===== config.mk =====
export PLATFORM = asap7
export DESIGN_NAME = fifo_pkt_tx
export DESIGN_NICKNAME = d
export VERILOG_FILES = /design/src/rtl/fifo_pkt_tx.sv
export SDC_FILE = /design/constraint.sdc
export NUM_CORES = 1
export LEC_CHECK = 0
export ABC_AREA = 1
export BUFFER_PORTS_ARGS = -buffer_cell BUFx2_ASAP7_75t_R
export CORE_UTILIZATION = 55
export CORNER = TC
export CTS_BUF_LIST = BUFx8_ASAP7_75t_R
export DETAILED_ROUTE_END_ITERATION = 10
export PLACE_DENSITY = 0.78
export REMOVE_ABC_BUFFERS = 1
export SYNTH_ARGS = -nofsm -noshare
export SYNTH_HDL_FRONTEND = slang
export SYNTH_SLANG_ARGS = --single-unit

===== constraint.sdc =====
# times in ps, capacitances in fF
create_clock -name clk -period 375 [get_ports clk]
set_input_delay 18.75 -clock clk [delete_from_list [all_inputs] [get_ports clk]]
set_output_delay 18.75 -clock clk [all_outputs]
set_load 2 [all_outputs]

===== src/rtl/fifo_pkt_tx.sv =====
// Read-side packetizer for the dual-clock sample FIFO.
// Commits a packet once PKT_WORDS words are buffered, then streams it out.
module fifo_pkt_tx #(
    parameter int DATA_W    = 64,
    parameter int USEDW_W   = 10,
    parameter int PKT_WORDS = 16
) (
    input  logic              clk,
    input  logic              reset,
    input  logic [DATA_W-1:0] fifo_q,
    input  logic [USEDW_W-1:0] fifo_rdusedw,
    input  logic              fifo_rdempty,
    output logic              fifo_rdreq,
    output logic [DATA_W-1:0] tx_data,
    output logic              tx_valid,
    input  logic              tx_ready,
    output logic              tx_startofpacket,
    output logic              tx_endofpacket,
    output logic [2:0]        tx_empty,
    output logic [31:0]       pkt_count,
    output logic              busy
);

    localparam int CW = USEDW_W + 1;
    localparam logic [CW-1:0] PKT_N    = CW'(PKT_WORDS);
    localparam logic [CW-1:0] PKT_LAST = CW'(PKT_WORDS - 1);
    localparam logic [CW-1:0] CNT_ONE  = CW'(1);

    localparam logic [1:0] S_IDLE  = 2'd0;
    localparam logic [1:0] S_FETCH = 2'd1;
    localparam logic [1:0] S_DRAIN = 2'd2;

    logic [1:0]        state;
    logic [CW-1:0]     fetch_cnt;
    logic [CW-1:0]     cap_cnt;
    logic              inflight;
    logic [1:0]        occ;
    logic [1:0]        wr_ptr;
    logic [1:0]        rd_ptr;
    logic [DATA_W-1:0] buf_d [0:2];
    logic [2:0]        buf_sop;
    logic [2:0]        buf_eop;

    logic threshold;
    logic room;
    logic push;
    logic pop;
    logic eop_pop;

    function automatic logic [1:0] nxt(input logic [1:0] p);
        return (p == 2'd2) ? 2'd0 : p + 2'd1;
    endfunction

    assign threshold = {1'b0, fifo_rdusedw} >= PKT_N;

    // Reserve a slot for the word still in flight from the FIFO.
    assign room = ({1'b0, occ} + {2'b00, inflight}) < 3'd3;

    assign fifo_rdreq = (state == S_FETCH)
                      && !fifo_rdempty
                      && room
                      && (fetch_cnt < PKT_N);

    assign push    = inflight;
    assign tx_valid = (occ != 2'd0);
    assign pop     = tx_valid && tx_ready;
    assign eop_pop = pop && buf_eop[rd_ptr];

    assign tx_data          = tx_valid ? buf_d[rd_ptr] : '0;
    assign tx_startofpacket = tx_valid && buf_sop[rd_ptr];
    assign tx_endofpacket   = tx_valid && buf_eop[rd_ptr];
    assign tx_empty         = 3'd0;

    // Skid buffer: data has no reset, occupancy alone marks it stale.
    always_ff @(posedge clk) begin
        if (push) begin
            buf_d[wr_ptr] <= fifo_q;
        end
    end

    always_ff @(posedge clk) begin
        if (reset) begin
            inflight <= 1'b0;
            occ      <= 2'd0;
            wr_ptr   <= 2'd0;
            rd_ptr   <= 2'd0;
            buf_sop  <= 3'b000;
            buf_eop  <= 3'b000;
        end else begin
            inflight <= fifo_rdreq;
            if (push) begin
                buf_sop[wr_ptr] <= (cap_cnt == '0);
                buf_eop[wr_ptr] <= (cap_cnt == PKT_LAST);
                wr_ptr          <= nxt(wr_ptr);
            end
            if (pop) begin
                rd_ptr <= nxt(rd_ptr);
            end
            case ({push, pop})
                2'b10:   occ <= occ + 2'd1;
                2'b01:   occ <= occ - 2'd1;
                default: occ <= occ;
            endcase
        end
    end

    always_ff @(posedge clk) begin
        if (reset) begin
            state     <= S_IDLE;
            fetch_cnt <= '0;
            cap_cnt   <= '0;
            pkt_count <= 32'd0;
            busy      <= 1'b0;
        end else begin
            if (push) begin
                cap_cnt <= cap_cnt + CNT_ONE;
            end
            case (state)
                S_IDLE: begin
                    if (threshold) begin
                        state     <= S_FETCH;
                        fetch_cnt <= '0;
                        cap_cnt   <= '0;
                        busy      <= 1'b1;
                    end
                end
                S_FETCH: begin
                    if (fifo_rdreq) begin
                        fetch_cnt <= fetch_cnt + CNT_ONE;
                        if (fetch_cnt == PKT_LAST) begin
                            state <= S_DRAIN;
                        end
                    end
                end
                S_DRAIN: begin
                    if (eop_pop) begin
                        state     <= S_IDLE;
                        busy      <= 1'b0;
                        pkt_count <= pkt_count + 32'd1;
                    end
                end
                default: begin
                    state <= S_IDLE;
                end
            endcase
        end
    end

endmodule

# == Yosys cells after proc, flatten, opt, wreduce, memory -nomap -nowiden ==
# Memories as Yosys holds them, arrays and structs flattened. A register that Yosys moved wholly into a read port is not among the register bits.
# Index checks and enable logic that the tools add are counted.
# word_totals
regBits,70
latch_bits,0
ram_bits,192
romBits,0
inputBits,78
output_inout_bits,104
wordCells,87
mem_count,1
# mem_list
memory,depth,word_bits,rd,rd_clocked_by_memory_dff,write_ports,line_no,rtl
buf_d,3,64,1,1,1,40,logic [DATA_W-1:0] buf_d [0:2];
# op_classes
add_sub_neg,8
mul,0
div_mod_pow,0
magnitude_cmp,6
eq_ne,12
shift,0
n_mux,30
bitwise_logic,0
n_reduce_logical,19
# ops
op,n
2-to-1 mux 64 bit,1
2-to-1 mux 11 bit,5
"adder 32 x 1 -> 32 bit, second input constant",1
"adder 11 x 1 -> 11 bit, second input constant",2
"== test 11 x 4 -> 1 bit, second input constant",2
one-hot mux 11 bit (2 select lines),1
2-to-1 mux 2 bit,8
zero test 11 bit,1
"< comparator 11 x 5 -> 1 bit, second input constant",1
"greater-or-equal comparator 10 x 5 -> 1 bit, second input constant",1
"== test 2 bit, second input constant",4
logical AND 1 bit,8
nonzero test 2 bit,4
2-to-1 mux 1 bit,7
"adder 2 x 1 -> 2 bit, second input constant",3
bitwise mux 3 bit,2
"< comparator 2 x 3 -> 1 bit, second input constant",2
"inequality test 2 bit, second input constant",3
one-hot mux 2 bit (3 select lines),1
AND reduction 3 bit,2
binary-select mux 1 bit (select 2 bit),2
"== test 2 x 1 -> 1 bit, second input constant",2
one-hot mux 2 bit (2 select lines),1
AND reduction 4 bit,1
other kinds (10),10

# == Logic depth before layout (Yosys ltp) ==
# Gate-level depths: netlist (run 1).
# depth
word_depth,6
ltp_mapped,9
depth_no_buf,9

# == Worst setup path before layout (run 1) ==
# OpenSTA, ideal clock, no wires.
# synth_timing
path_kind,flip-flop to flip-flop
from,register rd_ptr[1]
to,register pkt_count[1]
setup_time_ps,21.1
arrival_time_ps,265.3
t_required_ps,353.9
path_slack_ps,88.7
stages_incl_launch_ff,9
n_path_buf,1
synth_period_minus_slack_ps,286.3
path_cell_list,DFFHQNx1 INVx1 NAND3x1 INVx1 OAI21x1 NOR2x2 BUFx4f AO21x1 AOI21x1
# synth_between
elab_chain_len,4
# synth_rtl
item,line_no,rtl
"start, declared",39,logic [1:0] rd_ptr;
"start signal, assigned",97,rd_ptr <= nxt(rd_ptr);
binary-select mux 1 bit (select 2 bit),67,assign eop_pop = pop && buf_eop[rd_ptr];
2-to-1 mux 1 bit (implied by the code),67,
logical AND 1 bit,67,
AND reduction 2 bit (no source line),n/a,
"end signal, assigned",139,pkt_count <= pkt_count + 32'd1;
"end, declared",20,"output logic [31:0] pkt_count,"
# No other way between the ends. The select of a mux whose other input is x is not followed.
# A chain may end at the register's enable or synchronous reset.

==> results.tsv, run 1 <==
metric	value	unit
worst path bufs/invs	2	
Area Growth Syn to Fin	21.4	%
combinational share of power	24.4	%
family with the most delay on the worst path	compound AO/OA/AOI/OAI gates	
Avg Cell Area, Syn	0.130	sq um
Max Slew Vio Count	0	
first-pass GRT wire length	5840	microns
switching power	0.623	mW
Hold Path Depth	5	
RD Place Congestion	0.549	
Clk pwr share	29.1	%
RSZ-0062 raised after global routing	no	
Num Clock Sinks	264	
Setup-failing EPs final	0	
GRT Total Usage	10.5	%
share of flip-flops with an asynchronous set or reset	0	%
status	completed	
most common library cells after synthesis	DFFHQNx1 (264), NOR2x1 (252), AO21x1 (215)	
top cell type's share of synthesized area	42.2	%
synthesized instance count	1405	
post-DP HPWL	2130	microns
clock tree buffer depth	3	
crit share post-route	94.9	%
crit-path max FO	64	
sequential share of the synthesized area	42.2	%
Final WS setup	19.3	ps
PortBufs	174	
ys flop type	DFFHQNx1	
DRT Pass-1 Iters	4	
final wirelength	3550	microns
max-cap viol count	0	
via count	13129	
htree depth	1	
setup TNS	0	ps
Num CTS Buffers	31	
global route overflow	0	
post-synth cell types	31	
vias in the first global route	12706	
antenna violation net count after detailed routing	0	
Peak supply drop	2890	uV
Sw Ratio	27.2	%
Worst Tran Pin Value	192	ps
most frequent cell after synthesis	DFFHQNx1	
core area	328	sq um
row cnt	67	
Iter 0 DRT Violations	253	
Max Freq	2810	MHz
CTS Root Cell	BUFx8	
share of cells above drive strength 1	33.8	%
Total Nets Final	1881	
CTS tree	done	
Power per Cell Area	10300	nW/um^2
M4 wire length	398	microns
worst hold path type	in -> reg	
Yosys Warn Count	1	
Crit path required time	356	ps
worst path cell trace	BUFx4f, OA211x2, AOI211x1, BUFx2	
peak per-stage delay on the critical path	67	ps
Antenna Cells	0	
M3 wire len	1710	microns
vias per cell	6.70	
crit path capture type	primary output	
synthesized area	182	sq um
crit path time final	356	ps
CP Data Arrival Time	337	ps
path depth of the worst reg2reg path	9	
Die Ht	20.2	microns
uppermost layer routed	M5	
drt drc	0	
fill count	1579	
kind of critical path	reg -> out	
power share of the sequential group	46.5	%
relative slew slack	39.8	%
CP max-delay cell	OA211x2	
largest net degree at the start of global routing	93	
Ports	182	
#FFs+latches synth	264	
wire length per cell	1.81	microns
overall power	2.29	mW
synth top area cells	DFFHQNx1 (42%), NOR2x1 (12%), AO21x1 (10%)	
Setup Skew	5.20	ps
Die Area	409	sq um
Routed M2 length	1320	microns
Die Span X	20.2	microns
CP Depth	4	
CP Launch Type	register	
clk slew on worst S/H paths	15	ps
worst-skew pair later-pin latency	84	ps
Pint	1.67	mW
Initial Utilization	55.6	%
Final Hold Fails	0	
Place WS	43.9	ps
leakage	194	nW
Yosys top cell by area	DFFHQNx1	
==> layer usage <==
metal  global-route usage [%]  vias up
M4                       2.73      127
M2                       24.1     6842
M3                       21.8      720
M7                          0        -
M5                       2.19        0
M6                          0        0
M1                          -     5440
==> power groups by stage <==
stage               combinational (mW)  sequential, mW  clock [mW]
finish                           0.560            1.06       0.666
global route                     0.590            1.07       0.701
CTS                              0.555            1.07       0.671
detailed placement               0.496            1.09           0
global placement                 0.492            1.09           0
floorplan                        0.388            1.10           0
==> cell type report <==
type | count | area (sq um) | area share (%)
multi-input combinational | 902 | 92.0 | 41.5
sequential | 264 | 77.0 | 34.8
timing repair buffer | 455 | 34.1 | 15.4
clock buffer | 41 | 7.17 | 3.24
inverter | 146 | 6.46 | 2.92
tap | 134 | 3.91 | 1.76
clock inverter | 14 | 0.714 | 0.322
tie | 3 | 0.131 | 0.0592
==> flip-flops by register name, indices dropped and copies added (netlist names), named ones only <==
signal	cells
inflight	1
rd_ptr	2
buf_sop	3
cap_cnt	11
buf_d	192
wr_ptr	2
occ	2
fetch_cnt	11
state	2
busy	1
buf_eop	3
pkt_count	32
==> placed cells by master, fill, tap and decap left out, drive strengths merged, types with 4 or more instances in the layout <==
cell type,count
AND2,18
AND3,29
AND4,10
AO21,215
AOI21,40
AOI211,67
BUF,496
DFFHQN,264
INV,160
NAND2,123
NAND3,15
NOR2,255
NOR3,16
OA21,12
OA211,66
OAI21,18
OR3,7
XOR2,4
==> worst min-delay path, delay by kind of cell <==
kind	cells	cell delay, ps
AOI/OAI and AO/OA	1	13
buffers and inverters	3	41
and+or+nand+nor	1	26
==> cell families after synthesis <==
family	Yosys count	share of synthesized area, %
compound gates	418	25.3
xor+xnor	5	0.439
buf+inv	238	7.35
flops	264	42.2
other cells	1	0.0240
simple gates	479	24.7
==> timing repair <==
item                                    CTS  global route
hold endpoints to repair                205             0
endpoints found under the setup margin    0            47
setup buffers                             0             1
hold buffers                            262             0
resized for setup                         0             2
==> stage by stage <==
stage | hold slack (ps) | cell area [sq um] | utilization, % | std cells
after floorplan | 13.5 | 176 | - | 1315
after global placement | 46.8 | 194 | 59.2 | 1641
after detailed placement | 46.9 | 194 | 59.2 | 1641
after CTS | 2.37 | 221 | 67.5 | 1958
after global routing | 4.10 | 222 | 67.5 | 1959
final | 3.76 | 222 | 67.5 | 1959
==> path summary, 6_finish.rpt <==
| kind | start | to | slack (ps) |
|---|---|---|---|
| max | register | tx_data[53] | 19 |
| min | reset | fetch_cnt[4]$_SDFFE_PP0P_ | 4 |
| max reg2reg | occ[1]$_SDFFE_PP0P_ | pkt_count[12]$_SDFFE_PP0P_ | 35 |
| min reg2reg | fetch_cnt[2]$_SDFFE_PP0P_ | fetch_cnt[2]$_SDFFE_PP0P_ | 59 |
(Power assumes the default switching activity.)
==> inputs of run 2 (changes only) <==
CTS_BUF_LIST = default   (was BUFx8_ASAP7_75t_R)
==> results.tsv, run 2 (same netlist as run 1, synthesis figures left out) <==
metric	value	unit	change
Max Freq	2780	MHz	-1.2%
wire length per cell	1.85	microns	+2.3%
antenna violation net count after detailed routing	0		unchanged
Die Area	409	sq um	unchanged
final instance area	227	sq um	+2.3%
relative slew slack	25.7	%	-14 points
core area	328	sq um	unchanged
RR Startpoint	occ[1]$_SDFFE_PP0P_		
fill count	1511		-4.3%
Biggest register	buf_d		
largest net degree at the start of global routing	93		unchanged
RSZ-0062 raised after global routing	no		
most frequent cells in the layout	BUFx2 (515), DFFHQNx1 (262), NOR2x1 (252)		
post-placement cell count	1641		unchanged
Setup Skew	7.31	ps	+2.11 ps
worst-skew pair later-pin latency	101	ps	+18 ps
Place WS	43.9	ps	unchanged
setup TNS	0	ps	unchanged
htree depth	1		unchanged
clk slew on worst S/H paths	16	ps	about the same
Final Core Density	69.1	%	+1.6 points
Max Slew Vio Count	0		unchanged
Area Growth Syn to Fin	24.2	%	
status	completed		
peak per-stage delay on the critical path	69	ps	+2 ps
max-cap viol count	0		unchanged
hold_sp	reset		
Power per Cell Area	10200	nW/um^2	-1.4%
r2r endpoint	pkt_count[12]$_SDFFE_PP0P_		
share of cells above drive strength 1	36.7	%	+2.9 points
path depth of the worst reg2reg path	9		unchanged
crit share post-route	96.0	%	+1.1 points
Setup-failing EPs final	0		unchanged
DRT Pass-1 Iters	4		unchanged
final wirelength	3760	microns	+6.0%
overall power	2.31	mW	+0.83%
Initial Utilization	55.6	%	unchanged
Die Ht	20.2	microns	unchanged
leakage	199	nW	+2.6%
worst path cell trace	BUFx10, OA211x2, AOI211x1, BUFx2		
CP Data Arrival Time	341	ps	+4 ps
Worst Tran Pin Value	238	ps	+45.3 ps
CP max-delay cell	DFFHQNx2		
Peak supply drop	2990	uV	+3.7%
crit path capture type	primary output		
Placed Area	194	sq um	unchanged
Final Hold Fails	0		unchanged
PortBufs	174		unchanged
CTS Root Cell	BUFx4		
first-pass GRT wire length	6110	microns	+4.7%
Iter 0 DRT Violations	282		+11%
crit path time final	360	ps	+4.22 ps
CTS tree	done		
clock tree buffer depth	3		unchanged
RD Place Congestion	0.549		unchanged
most common cell after layout, fill and taps aside	BUFx2		
final hold slack	1.55	ps	-2.21 ps
crit-path max FO	64		unchanged
row cnt	67		unchanged
drt drc	0		unchanged
Ports	182		unchanged
Num CTS Buffers	31		unchanged
Multi-input gate area	92.0	sq um	unchanged
vias in the first global route	13083		+3.0%
Num Clock Sinks	264		unchanged
worst hold path type	in -> reg		
post-DP HPWL	2130	microns	unchanged
global route overflow	0		unchanged
Regs by FF count	buf_d (192), pkt_count (32)		
Final WS setup	15.1	ps	-4.22 ps
GRT Total Usage	11.1	%	+0.57 points
via count	13628		+3.8%
kind of critical path	reg -> out		
Seq. cell area	77.0	sq um	unchanged
Finished Layout Cells	2028		+3.5%
CP Launch Type	register		
max FFs per register	192		unchanged
vias per cell	6.72		+0.27%
Die Span X	20.2	microns	unchanged
Hold Path Depth	6		+1
Total Nets Final	1950		+3.7%
Antenna Cells	0		unchanged
Crit path required time	356	ps	about the same
Hold EP	fetch_cnt[4]$_SDFFE_PP0P_		
reg-to-reg slack, setup	33	ps	-2 ps
## run 2: changes by cell type in the layout (fill, tap and decap cells not counted), moves of 3 or more
cell and change:
BUFx2 +79, BUFx8 -13, INVx1 -10, BUFx4f +9, BUFx10 +5, BUFx4 +3, INVx2 -3
## run 2: critical path, delay by kind of cell, from the launching register on
kind | cells | cell delay [ps]
compound gates | 2 | 81
buf+inv | 2 | 70
flops | 1 | 69
## run 2: report_power, final
group          switching [mW]  leakage [nW]  internal (mW)
logic                   0.272           130          0.304
registers              0.0677          59.0          0.997
clock network           0.294          10.1          0.374
total                   0.634           199           1.68
## run 2: area by class of cell
| type | instances | area share [%] |
|---|---|---|
| multi-input cells | 902 | 40.6 |
| flip-flops and latches | 264 | 34.0 |
| repair buffers | 524 | 17.3 |
| clock buffers | 54 | 3.40 |
| inverters | 146 | 2.86 |
| well taps | 134 | 1.72 |
| tie cells | 3 | 0.0579 |
| clock inverters | 1 | 0.0450 |
## run 2: how the worst max path moves through the flow
stage | start | endpoint | slack (ps) | cells after the start
after floorplan | inflight$_SDFF_PP0_ | buf_eop[0]$_SDFFE_PP0P_ | -331 | 5
after global placement | rd_ptr[0]$_SDFFE_PP0P_ | pkt_count[14]$_SDFFE_PP0P_ | 49 | 9
after detailed placement | rd_ptr[0]$_SDFFE_PP0P_ | pkt_count[12]$_SDFFE_PP0P_ | 44 | 9
after CTS | register | tx_data[53] | 0.8 | 4
after global routing | register | tx_data[53] | 2 | 4
final | register | tx_data[24] | 15 | 4
## run 2: metal layers
layer  up-vias  GRT usage [%]  wire, microns
M5           0           2.38            124
M2        7161           24.8           1370
M1        5578              -              -
M7           -              0              0
M6           0              0              0
M4         138           2.71            389
M3         751           23.6           1870
## run 2: timing repair
item,in CTS,in global routing
hold buffers,331,0
endpoints found under the hold margin,240,0
setup endpoints to repair,64,52
gates resized for setup,2,7
setup buffers,1,0
pin swaps,0,1
==> inputs of run 3 (changes only) <==
clock period = 440 ps   (was 375 ps; I/O delays follow)
==> results.tsv, run 3 (same netlist as run 1, synthesis figures left out) <==
metric	value	unit	change
share of cells above drive strength 1	36.8	%	+0.10 points
Setup-failing EPs final	0		unchanged
Die Ht	20.2	microns	unchanged
worst path bufs/invs	2		unchanged
global route overflow	0		unchanged
Power per Cell Area	9180	nW/um^2	-9.9%
drt drc	0		unchanged
Multi-input gate area	92.0	sq um	unchanged
crit-path max FO	64		unchanged
Area Growth Syn to Fin	25.3	%	
Regs by FF count	buf_d (192), pkt_count (32)		
Worst Tran Pin Value	229	ps	-8.92 ps
family with the most delay on the worst path	flip-flops		
core area	328	sq um	unchanged
Final Hold Fails	0		unchanged
Die Span X	20.2	microns	unchanged
Max Freq	2330	MHz	
CP Launch Type	register		
row cnt	67		unchanged
antenna violation net count after detailed routing	0		unchanged
Ports	182		unchanged
RD Place Congestion	0.555		+0.98%
kind of critical path	reg -> out		
via count	13678		+0.37%
reg-to-reg slack, setup	93	ps	+60 ps
Crit path required time	418	ps	+62 ps
max-cap viol count	0		unchanged
worst hold path type	in -> reg		
Num CTS Buffers	31		unchanged
post-CTS setup buffers	0		-1
Setup Skew	8.40	ps	+1.09 ps
Max Slew Vio Count	0		unchanged
crit share post-route	97.7	%	
Peak supply drop	2990	uV	about the same
GRT Total Usage	11.2	%	+0.15 points
peak per-stage delay on the critical path	99	ps	+30 ps
most common cell after layout, fill and taps aside	BUFx2		
PortBufs	174		unchanged
max FFs per register	192		unchanged
Total Nets Final	1951		+0.051%
fill count	1482		-1.9%
largest net degree at the start of global routing	99		+6.5%
status	completed		
overall power	2.10	mW	-9.1%
Antenna Cells	0		unchanged
relative slew slack	28.5	%	+2.8 points
vias per cell	6.73		+0.22%
DRT Pass-1 Iters	4		unchanged
final wirelength	3810	microns	+1.3%
post-placement cell count	1640		-0.061%
Finished Layout Cells	2031		+0.15%
clock tree buffer depth	3		unchanged
Die Area	409	sq um	unchanged
Initial Utilization	55.6	%	unchanged
leakage	202	nW	+1.6%
most frequent cells in the layout	BUFx2 (510), DFFHQNx1 (262), NOR2x1 (252)		
crit path capture type	primary output		
post-DP HPWL	2160	microns	+1.2%
crit path time final	430	ps	
wire length per cell	1.87	microns	+1.2%
CP max-delay cell	DFFHQNx3		
CTS Root Cell	BUFx4		
first-pass GRT wire length	6240	microns	+2.2%
worst path cell trace	BUFx6f, NAND2x1, OA211x2, AOI211x1, BUFx2		
vias in the first global route	13419		+2.6%
worst-skew pair later-pin latency	102	ps	about the same
Iter 0 DRT Violations	314		+11%
RSZ-0062 raised after global routing	no		
Num Clock Sinks	264		unchanged
CP Data Arrival Time	408	ps	+67 ps
CTS tree	done		
clk slew on worst S/H paths	17	ps	about the same
Seq. cell area	77.0	sq um	unchanged
htree depth	1		unchanged
Biggest register	buf_d		
run 3: cell types whose count changed in the layout (fill, tap and decap cells not counted):
cell    change
INVx3       +2
BUFx2       -5
BUFx6f      -1
BUFx24      +2
BUFx4f      -3
INVx4       -1
INVx5       -1
BUFx10     +10
run 3: repair_timing:
item                                   CTS  global route
endpoints found under the hold margin  231             1
hold buffers                           333             1
resized for setup                        0             0
run 3: worst register-to-register path, stage delays in order, from the launching register on:
cell	delay, ps
DFFHQNx1	71
INVx1	36
NOR2x1	20
OAI21x1	16
AOI21x1	31
NAND2x2	61
NOR2x1	42
NAND2x1	27
NAND2x1	14
AOI21x1	15
run 3: layout make-up:
cell class / instances / share of cell area, %
clock buffers: 56 / 4.33
clock inverters: 1 / 0.0319
inverters: 146 / 2.82
multi-input cells: 902 / 40.2
flip-flops and latches: 264 / 33.7
well taps: 134 / 1.71
tie cells: 3 / 0.0574
repair buffers: 525 / 17.1
run 3: power breakdown:
group          internal (mW)  total, mW  switching, mW  leakage [nW]
Sequential             0.849      0.909         0.0597          59.0
Clock                  0.438      0.702          0.264          13.9
Combinational          0.258      0.488          0.230           129
run 3: per-layer routing:
metal / share of wire (%) / global-route usage (%) / wire, microns / vias to the layer above
M1: - / - / - / 5581
M5: 3.2 / 2.28 / 121 / 0
M2: 36 / 24.6 / 1380 / 7246
M4: 10 / 2.90 / 384 / 134
M3: 50 / 24.4 / 1920 / 717
M6: 0 / 0 / 0 / 0
M7: 0 / 0 / 0 / -
run 3: metrics by stage:
step,hold slack [ps],instance area (sq um),setup TNS (ps),utilization (%),worst slack [ps]
after CTS,0.369,229,0,69.7,33.0
after global placement,50.0,194,0,59.2,98.7
final,3.54,229,0,69.7,10.2
after floorplan,16.7,176,-54505,-,-266
after detailed placement,50.0,194,0,59.2,95.4
after global routing,2.36,229,0,69.7,1.35
run 3: worst paths after layout:
| check | cells after the start | from | end |
|---|---|---|---|
| min | 5 | fifo_rdusedw[9] | fetch_cnt[9]$_SDFFE_PP0P_ |
| min reg2reg | 1 | fetch_cnt[2]$_SDFFE_PP0P_ | fetch_cnt[2]$_SDFFE_PP0P_ |
| max | 5 | register | tx_data[0] |
| max reg2reg | 9 | rd_ptr[0]$_SDFFE_PP0P_ | pkt_count[7]$_SDFFE_PP0P_ |
